**src/rtl/tis_pkg.sv**
```systemverilog
`default_nettype none
// ============================================================================
// Module      : tis_pkg
// Description : Shared TIS word type, value range and port-reader FSM states.
// Revision    : 1.0 - initial release
// ============================================================================
package tis_pkg;

    typedef logic signed [10:0] word_t;

    localparam word_t TIS_MIN = -11'sd999;
    localparam word_t TIS_MAX = 11'sd999;

    typedef enum logic [1:0] {
        IDLE = 2'd0,
        ACK  = 2'd1,
        DROP = 2'd2
    } rx_state_t;

endpackage
`default_nettype wire

```
**src/rtl/tis_port_rx.sv**
```systemverilog
`default_nettype none
// ============================================================================
// Module      : tis_port_rx
// Description : TIS reader handshake FSM with capture register; rst is
//               asynchronous and active-low.
// Revision    : 1.0 - initial release
// ============================================================================
module tis_port_rx
    import tis_pkg::*;
#(
    parameter int WIDTH = 11
)(
    input  logic             clk,
    input  logic             rst,
    input  logic             rready,
    input  logic [WIDTH-1:0] in,
    input  logic             en,
    output logic             read,
    output logic [WIDTH-1:0] value,
    output logic             take
);

    rx_state_t        r_state;
    rx_state_t        w_state_nxt;
    logic             w_capture;
    logic             r_read;
    logic [WIDTH-1:0] r_value;

    // en gates only new acceptances; an ACK/DROP already under way runs out.
    always_comb begin
        w_state_nxt = r_state;
        w_capture   = 1'b0;
        case (r_state)
            IDLE: begin
                if (rready && en) begin
                    w_state_nxt = ACK;
                    w_capture   = 1'b1;
                end
            end
            ACK:     w_state_nxt = DROP;
            DROP:    if (!rready) w_state_nxt = IDLE;
            default: w_state_nxt = IDLE;
        endcase
    end

    always_ff @(posedge clk or negedge rst) begin
        if (!rst) begin
            r_state <= IDLE;
            r_read  <= 1'b0;
            r_value <= '0;
        end else begin
            r_state <= w_state_nxt;
            r_read  <= w_capture;
            if (w_capture) begin
                r_value <= in;
            end
        end
    end

    assign read  = r_read;
    assign take  = r_read;
    assign value = r_value;

endmodule
`default_nettype wire

```
**src/rtl/tis_output_sink.sv**
```systemverilog
`default_nettype none
// ============================================================================
// Module      : tis_output_sink
// Description : Bottom-edge TIS output consumer; accepts words and scores them
//               against an expected sequence. rst is asynchronous, active-low.
// Revision    : 1.0 - initial release
// ============================================================================
module tis_output_sink
    import tis_pkg::*;
#(
    parameter int WIDTH   = 11,
    parameter int EXP_LEN = 39,
    parameter int CNT_W   = 8
)(
    input  logic             clk,
    input  logic             rst,
    input  logic             rready,
    input  logic [WIDTH-1:0] in,
    input  logic             en,
    input  logic [WIDTH-1:0] expected [0:EXP_LEN-1],
    output logic             read,
    output logic [WIDTH-1:0] value,
    output logic             valid,
    output logic [CNT_W-1:0] count,
    output logic [CNT_W-1:0] correct,
    output logic             err,
    output logic [CNT_W-1:0] err_idx,
    output logic             done
);

    localparam logic [CNT_W-1:0] C_CNT_MAX = '1;

    logic [1:0]       r_rst_sync;
    logic             w_rst_n;
    logic             w_take;
    logic [WIDTH-1:0] w_value;
    logic [WIDTH-1:0] w_ref;
    logic [CNT_W-1:0] w_count_inc;
    logic [CNT_W-1:0] r_count;
    logic [CNT_W-1:0] r_correct;
    logic [CNT_W-1:0] r_err_idx;
    logic             r_err;
    logic             r_done;

    // Assert immediately, release only after two clean clock edges.
    always_ff @(posedge clk or negedge rst) begin
        if (!rst) begin
            r_rst_sync <= 2'b00;
        end else begin
            r_rst_sync <= {r_rst_sync[0], 1'b1};
        end
    end

    assign w_rst_n = r_rst_sync[1];

    tis_port_rx #(
        .WIDTH (WIDTH)
    ) u_rx (
        .clk    (clk),
        .rst    (w_rst_n),
        .rready (rready),
        .in     (in),
        .en     (en),
        .read   (read),
        .value  (w_value),
        .take   (w_take)
    );

    // Reference lookup; indices past the table read as zero and are never scored.
    always_comb begin
        w_ref = '0;
        for (int i = 0; i < EXP_LEN; i++) begin
            if (int'(r_count) == i) begin
                w_ref = expected[i];
            end
        end
    end

    assign w_count_inc = (r_count == C_CNT_MAX) ? r_count : r_count + CNT_W'(1);

    always_ff @(posedge clk or negedge w_rst_n) begin
        if (!w_rst_n) begin
            r_count   <= '0;
            r_correct <= '0;
            r_err     <= 1'b0;
            r_err_idx <= '0;
            r_done    <= 1'b0;
        end else if (w_take) begin
            r_count <= w_count_inc;
            if (r_done) begin
                // Overflow word: unscored, but flagged once.
                if (!r_err) begin
                    r_err     <= 1'b1;
                    r_err_idx <= r_count;
                end
            end else if (w_value == w_ref) begin
                if (r_correct != C_CNT_MAX) begin
                    r_correct <= r_correct + CNT_W'(1);
                end
            end else if (!r_err) begin
                r_err     <= 1'b1;
                r_err_idx <= r_count;
            end
            if (int'(w_count_inc) == EXP_LEN) begin
                r_done <= 1'b1;
            end
        end
    end

    assign value   = w_value;
    assign valid   = w_take;
    assign count   = r_count;
    assign correct = r_correct;
    assign err     = r_err;
    assign err_idx = r_err_idx;
    assign done    = r_done;

endmodule
`default_nettype wire

```
**config.mk**
```make
export PLATFORM = ihp-sg13g2
export DESIGN_NAME = tis_output_sink
export DESIGN_NICKNAME = d
export VERILOG_FILES = /design/src/rtl/tis_pkg.sv /design/src/rtl/tis_port_rx.sv /design/src/rtl/tis_output_sink.sv
export SDC_FILE = /design/constraint.sdc
export NUM_CORES = 1
export LEC_CHECK = 0
export BUFFER_PORTS_ARGS = -buffer_cell sg13g2_buf_1
export CAP_MARGIN = 20
export CELL_PAD_IN_SITES_DETAIL_PLACEMENT = 0
export CELL_PAD_IN_SITES_GLOBAL_PLACEMENT = 1
export CORE_ASPECT_RATIO = 1.75
export CORE_MARGIN = 17
export CORE_UTILIZATION = 35
export CTS_BUF_LIST = sg13g2_buf_4 sg13g2_buf_8
export CTS_CLUSTER_DIAMETER = 50
export CTS_CLUSTER_SIZE = 4
export DETAILED_ROUTE_END_ITERATION = 8
export GPL_TIMING_DRIVEN = 1
export PLACE_DENSITY = 0.88
export SYNTH_ARGS = -nofsm -noshare
export SYNTH_HDL_FRONTEND = slang
export SYNTH_HIERARCHICAL = 1
export SYNTH_SLANG_ARGS = --single-unit
```
**constraint.sdc**
```tcl
create_clock -name clk -period 3.35 [get_ports clk]
set_input_delay 0.335 -clock clk [delete_from_list [all_inputs] [get_ports clk]]
set_output_delay 0.335 -clock clk [all_outputs]
set_load 0.01 [all_outputs]
```
==> flow_metrics.tcl, run 1 <==
set metrics [dict create \
    status "finished, final reports clean" \
    timing.critical_path.to_type "flop" \
    seq_area_frac_synth 0.183 \
    total_gr_overflow 0 \
    place.port_buffers 482 \
    ys_top_cells_by_area "sg13g2_dfrbpq_1, sg13g2_mux2_1, sg13g2_a22oi_1" \
    layout.nets 1784 \
    clock_buffer_count_from_cts 9 \
    final-max-slew-violation-count 0 \
    r2r_cells 14 \
    static_power_due_to_leakage_nw 1110 \
    rows 62 \
    slew_headroom 0.746 \
    io-pin-count 483 \
    postSynth.topFlopCell "sg13g2_dfrbpq_1" \
    timing.critical_path.fanout_max 8 \
    timing_worst_slew_pin_value_ps 636 \
    drt_first_iter_violations 937 \
    post-synth-top-area-cell "sg13g2_dfrbpq_1" \
    setup_repair_after_global_routing_missed_its_margin "no" \
    r2r_end "correct[3]$_DFFE_PN0P_" \
    max_cap_viol_count 0 \
    ir_drop_mv 10.1 \
    final_antenna_net_count 0 \
    r2r_setup_slack_ps 330 \
    antenna_cells 0 \
    critical_path.reg2reg.startpoint "count[3]$_DFFE_PN0P_" \
    cts_buffer_depth 2 \
    synth.lib_cells_used.distinct 40 \
    worst_hold_path_type "reg -> reg" \
    tritoncts "done" \
    number_of_antenna_violations_at_the_first_check_in_global_routing 0 \
    synth_cells 830 \
    hold_end "r_rst_sync[1]$_DFF_PN0_" \
    area_growth_pct 29.3 \
    drt_wl_total_um 55800 \
    tapCellCount 0 \
    layout_worst_path_cycle_share 0.903 \
    fin_setup_tns_ps 0 \
    grt_usage 0.157 \
    critPathArrivalTime_ps 3080 \
    floorplan.die.height_um 271 \
    syn-num-nets 1274 \
    wire_length_of_the_first_global_routing_pass_um 75700 \
    avgRoutedWirePerCell_um 41.5 \
    fmaxAchievable_mhz 331 \
    synthesis.area_sq_um 11200 \
    vias_per_cell 6.87 \
    drtPass1Iterations 5 \
    timing.critical_path.from_type "flop" \
    dpl.hpwl_um 49000 \
    weighted_congestion_reported_at_the_end_of_routability_driven_placement 0.636 \
    clock_skew_ps 3.10 \
    final-setup-viol-count 0 \
    synth-seq-cells 42 \
    pin_count_of_the_biggest_net_entering_global_routing 9 \
    start_util 0.356 \
    detail_route.drc_violations 0 \
    synth_top_area_frac 0.183 \
    pwr_density_nw_per_um2 300 \
    proportion_of_layout_cells_with_a_drive_suffix_above_1 0.0372 \
    synth_warnings 4 \
    cts_repair_resize_count 0 \
    hold_path_depth 0 \
    path_clk_slew_ps 30 \
    hold_viol 0 \
    cts_hold_repair.buffers 0 \
    worstSkewPairLatency_ps 170 \
    clock_tree.htree_level_count 3 \
    core_sq_um 31600 \
    dieWidth_um 169 \
    pins_over_their_fanout_limit 0 \
    tritoncts_num_sinks 42 \
    worstPathRequired_ps 3410 \
    root_buffer "sg13g2_buf_8" \
    synth.avg_cell_area_sq_um 13.5 \
    power_mw 4.35 \
    floorplan.die_area_sq_um 45900 \
    period_minus_slack_ps 3020 \
    number_of_global_route_vias_before_repair 9075 \
    detailroute.via_count 9231 \
    min-delay-start "r_rst_sync[0]$_DFF_PN0_" \
    cts_setup_buffers 0 \
    critical_path_class "reg -> reg" \
]
per-stage QoR:
step           hold slack, ps  instance area (sq um)  cells   util  worst slack (ps)
5_1_grt                   200                  14500   1344  0.460               189
3_5_place_dp              189                  14300   1329  0.452               438
6_report                  195                  14500   1344  0.460               326
4_1_cts                   197                  14500   1344  0.460               424
2_1_floorplan             184                  11200    830      -              1200
3_3_place_gp              187                  14300   1329  0.452               505
worst max path at each step:
stage	start	end	slack, ps	cells after the start
after floorplan	count[2]$_DFFE_PN0P_	err_idx[7]$_DFFE_PN0P_	1200	15
after global placement	count[0]$_DFFE_PN0P_	correct[3]$_DFFE_PN0P_	500	13
final	count[3]$_DFFE_PN0P_	correct[3]$_DFFE_PN0P_	330	14
after global routing	count[0]$_DFFE_PN0P_	correct[3]$_DFFE_PN0P_	190	15
after CTS	count[3]$_DFFE_PN0P_	correct[3]$_DFFE_PN0P_	420	14
after detailed placement	count[3]$_DFFE_PN0P_	correct[3]$_DFFE_PN0P_	440	14
where the power goes:
group	total (mW)	internal [mW]	switching, mW
Sequential	0.846	0.785	0.0613
Combinational	3.17	1.21	1.96
Clock	0.336	0.203	0.132
flip-flops by register name, summed over array words and instances, names as in the netlist:
| register | flops |
|---|---|
| done | 1 |
| err_idx | 8 |
| u_rx/read | 1 |
| err | 1 |
| correct | 8 |
| u_rx/value | 11 |
| count | 8 |
| r_rst_sync | 2 |
| u_rx/r_state | 2 |
cells by family (layout without fill, tap and decap cells):
family | count (synthesis) | after routing | share of synthesized area
mux | 99 | 99 | 0.171
flops | 42 | 42 | 0.183
compound gates | 223 | 223 | 0.210
buf+inv | 94 | 608 | 0.114
other cells | 1 | 1 | 0.000646
simple gates | 356 | 356 | 0.302
xor+xnor | 15 | 15 | 0.0194
cells in the mapped netlist (6+ instances only):
cell and count:
sg13g2_a21o_1 10, sg13g2_a21oi_1 35, sg13g2_a221oi_1 21, sg13g2_a22oi_1 105, sg13g2_and2_1 30, sg13g2_buf_1 10, sg13g2_buf_2 32, sg13g2_buf_4 23
sg13g2_buf_8 19, sg13g2_dfrbpq_1 42, sg13g2_inv_1 6, sg13g2_mux2_1 90, sg13g2_mux4_1 6, sg13g2_nand2_1 51, sg13g2_nand2b_1 31, sg13g2_nand3_1 70
sg13g2_nand3b_1 7, sg13g2_nand4_1 25, sg13g2_nor2_1 36, sg13g2_nor2_2 7, sg13g2_nor2b_1 21, sg13g2_nor3_1 17, sg13g2_nor4_1 18, sg13g2_o21ai_1 52
sg13g2_or2_1 10, sg13g2_xnor2_1 10
critical path: stages (launching register included):
cell	delay, ps
sg13g2_dfrbpq_1	200
sg13g2_buf_1	150
sg13g2_nand2b_1	330
sg13g2_buf_1	220
sg13g2_nor2_1	390
sg13g2_a22oi_1	230
sg13g2_o21ai_1	120
sg13g2_or4_1	120
sg13g2_nor4_2	50
sg13g2_xnor2_1	110
sg13g2_or4_1	270
sg13g2_nor4_2	170
sg13g2_buf_1	200
sg13g2_nand4_1	170
sg13g2_mux2_1	160
layout by cell type, fill, tap and decap left out, drive strengths merged, types with 14 or more instances in the layout:
cell type | Yosys | routed
mux2 | 93 | 93
buf | 86 | 594
nor2 | 43 | 43
nand2b | 33 | 33
and2 | 30 | 30
o21ai | 52 | 52
a21oi | 35 | 35
a22oi | 105 | 105
nor4 | 23 | 23
inv | 8 | 14
nor2b | 21 | 21
a221oi | 21 | 21
nand2 | 54 | 54
nor3 | 22 | 22
dfrbpq | 42 | 42
nand3 | 70 | 70
nand4 | 25 | 25
area by class of cell:
| cell class | count | area (sq um) |
|---|---|---|
| Fill cell | 2076 | 17100 |
| Multi-Input combinational cell | 693 | 7890 |
| Timing Repair Buffer | 585 | 4280 |
| Sequential cell | 42 | 2060 |
| Clock buffer | 9 | 212 |
| Inverter | 8 | 47.2 |
| Clock inverter | 6 | 32.7 |
| Tie cell | 1 | 7.26 |
routing by layer:
metal | vias to the layer above | track usage | wire [um]
Metal1 | 4190 | - | -
Metal2 | 4459 | 0.371 | 24400
Metal3 | 576 | 0.260 | 26700
Metal4 | 6 | 0.0112 | 4710
Metal5 | - | 0 | 36
Power figures use the tool's default switching activity.
==> run 2: changes to the inputs <==
--- a/config.mk
+++ b/config.mk
@@ -18,6 +18,7 @@
 export DETAILED_ROUTE_END_ITERATION = 8
 export GPL_TIMING_DRIVEN = 1
 export PLACE_DENSITY = 0.88
+export REMOVE_ABC_BUFFERS = 1
 export SYNTH_ARGS = -nofsm -noshare
 export SYNTH_HDL_FRONTEND = slang
 export SYNTH_HIERARCHICAL = 1
==> run 2 against run 1 <==
Against the previous run:
- final area grew 0.51%
- global-route usage is essentially flat
- die area stayed put
- critical path depth did not move
- non-clock buffer count rose by 9
- sequential share of layout area decreased by 0.072 points
- largest power group unchanged
- critical endpoint is now err_idx[7]$_DFFE_PN0P_
- critical path type unchanged
- worst hold slack gained 7.5 ps
- clock power barely moved
- sequential power barely moved
- first-iteration DRC count fell by 2.5%
- highest routed layer unchanged
==> flow_metrics.tcl, run 2 (synthesis results as in run 1) <==
set metrics [dict create \
    postPlaceCellArea_sq_um 14400 \
    layout_worst_path_cycle_share 0.892 \
    number_of_global_route_vias_before_repair 9095 \
    fillerInstances 2104 \
    fin_cells 1353 \
    grt_usage 0.157 \
    final_cell_area_sq_um 14600 \
    cts_setup_buffers 0 \
    routed-wl-metal3_um 25600 \
    capture_point_of_the_worst_path "err_idx[7]$_DFFE_PN0P_" \
    drt_first_iter_violations 914 \
    pins_over_their_fanout_limit 0 \
    tritoncts "done" \
    io-pin-count 483 \
    finalWorstSetupSlack_ps 362 \
    timing.critical_path.fanout_max 8 \
    clock_buffer_count_from_cts 9 \
    finalCoreUtilization 0.462 \
    most-common-layout-cells "sg13g2_buf_1, sg13g2_a22oi_1, sg13g2_mux2_1" \
    final-max-slew-violation-count 0 \
    r2r_end "err_idx[7]$_DFFE_PN0P_" \
    final_antenna_net_count 0 \
    crit_path_max_incr_delay_ps 350 \
    timing.critical_path.from_type "flop" \
    ir_drop_mv 8.55 \
    r2r_setup_slack_ps 360 \
    critical_path_class "reg -> reg" \
    root_buffer "sg13g2_buf_8" \
    path_clk_slew_ps 30 \
    vias_per_cell 6.65 \
    floorplan.die.height_um 271 \
    status "finished, final reports clean" \
    cts_repair_resize_count 0 \
    total_gr_overflow 0 \
    period_minus_slack_ps 2990 \
    detail_route.drc_violations 0 \
    pwr_density_nw_per_um2 300 \
    proportion_of_layout_cells_with_a_drive_suffix_above_1 0.0370 \
    rows 62 \
    fmaxAchievable_mhz 335 \
    wire_length_of_the_first_global_routing_pass_um 76100 \
    critical_path.reg2reg.startpoint "count[3]$_DFFE_PN0P_" \
    area_of_the_multi_input_gates_sq_um 7890 \
    layout.nets 1793 \
    drt_wl_total_um 56000 \
    timing_worst_slew_pin_value_ps 624 \
    drtPass1Iterations 5 \
    tritoncts_num_sinks 42 \
    avgRoutedWirePerCell_um 41.4 \
    number_of_antenna_violations_at_the_first_check_in_global_routing 0 \
    dpl.hpwl_um 49000 \
    cts_buffer_depth 2 \
    final_common_cell "sg13g2_buf_1" \
    start_util 0.356 \
    clock_skew_ps 5.36 \
    metal4_length_um 4770 \
    area_growth_pct 29.9 \
    fin_setup_tns_ps 0 \
    max_cap_viol_count 0 \
    worstPathRequired_ps 3410 \
    seqCellArea_sq_um 2060 \
    hold-worst-slack_ps 202 \
    power_mw 4.38 \
    floorplan.die_area_sq_um 45900 \
    tapCellCount 0 \
    timing.critical_path.max_delay_family "simple AND/OR/NAND/NOR gates" \
    dieWidth_um 169 \
    crit_path_top_delay_cell "sg13g2_nor4_1" \
    clock_tree.htree_level_count 3 \
    pin_count_of_the_biggest_net_entering_global_routing 9 \
    hold_viol 0 \
    slew_headroom 0.751 \
    critPathLaunch "count[3]$_DFFE_PN0P_" \
    drt-metal2-wl_um 25500 \
    detailroute.via_count 8995 \
    crit_chain "buf_1 -> buf_1 -> nor2b_1 -> buf_2 -> nand3_1 -> and4_1 -> nor3_1 -> nor4_1 -> nand4_1 -> xnor2_1 -> nand4_1 -> nor4_2 -> nand2b_2 -> mux2_2" \
    r2r_cells 14 \
    static_power_due_to_leakage_nw 1100 \
    cp.buffers_inverters 3 \
    worst_hold_path_type "reg -> reg" \
    worstSkewPairLatency_ps 180 \
    core_sq_um 31600 \
    cts_hold_repair.buffers 0 \
    flip_flop_count_of_the_largest_register_after_layout 11 \
    final-setup-viol-count 0 \
    setup_repair_after_global_routing_missed_its_margin "no" \
    antenna_cells 0 \
    weighted_congestion_reported_at_the_end_of_routability_driven_placement 0.631 \
    preCtsSetupSlack_ps 451 \
    cp_num_cells 14 \
    critPathArrivalTime_ps 3040 \
    place.port_buffers 482 \
    dp_cells 1338 \
    timing.critical_path.to_type "flop" \
]
run 2: cell types whose count changed in the layout (fill, tap and decap cells not counted):
cell and change:
sg13g2_buf_4 -1, sg13g2_buf_8 +1, sg13g2_buf_1 +9
run 2: power by group:
group          internal [mW]  switching, mW
Combinational           1.23           1.97
Clock                  0.202          0.132
Sequential             0.785         0.0629
Total                   2.21           2.16
run 2: cell type report:
type,count,area share
Sequential cell,42,0.141
Tie cell,1,0.000497
Clock buffer,9,0.0145
Multi-Input combinational cell,693,0.540
Timing Repair Buffer,594,0.298
Inverter,8,0.00323
Clock inverter,6,0.00224
run 2: per-layer routing:
metal	up-vias	GRT usage	share of wire
Metal5	-	0	0.0010
Metal4	8	0.0184	0.085
Metal3	495	0.251	0.46
Metal2	4289	0.373	0.46
Metal1	4203	-	-
run 2: how the worst min path moves through the flow:
stage                                 start                       to  slack [ps]  cells past startpoint
finish              r_rst_sync[0]$_DFF_PN0_  r_rst_sync[1]$_DFF_PN0_         200                      0
global route        r_rst_sync[0]$_DFF_PN0_  r_rst_sync[1]$_DFF_PN0_         200                      0
CTS                 r_rst_sync[0]$_DFF_PN0_  r_rst_sync[1]$_DFF_PN0_         200                      0
detailed placement  r_rst_sync[0]$_DFF_PN0_  r_rst_sync[1]$_DFF_PN0_         190                      0
global placement    r_rst_sync[0]$_DFF_PN0_  r_rst_sync[1]$_DFF_PN0_         190                      0
floorplan           r_rst_sync[0]$_DFF_PN0_  r_rst_sync[1]$_DFF_PN0_         180                      0
run 2: worst reg2reg max path: stages (launching register included):
cell and delay [ps]:
sg13g2_dfrbpq_1 230, sg13g2_buf_1 190, sg13g2_buf_1 210, sg13g2_nor2b_1 160, sg13g2_buf_2 180, sg13g2_nand3_1 70
sg13g2_and4_1 160, sg13g2_nor3_1 50, sg13g2_nor4_1 350, sg13g2_nand4_1 220, sg13g2_xnor2_1 110, sg13g2_nand4_1 150
sg13g2_nor4_2 320, sg13g2_nand2b_2 260, sg13g2_mux2_2 210
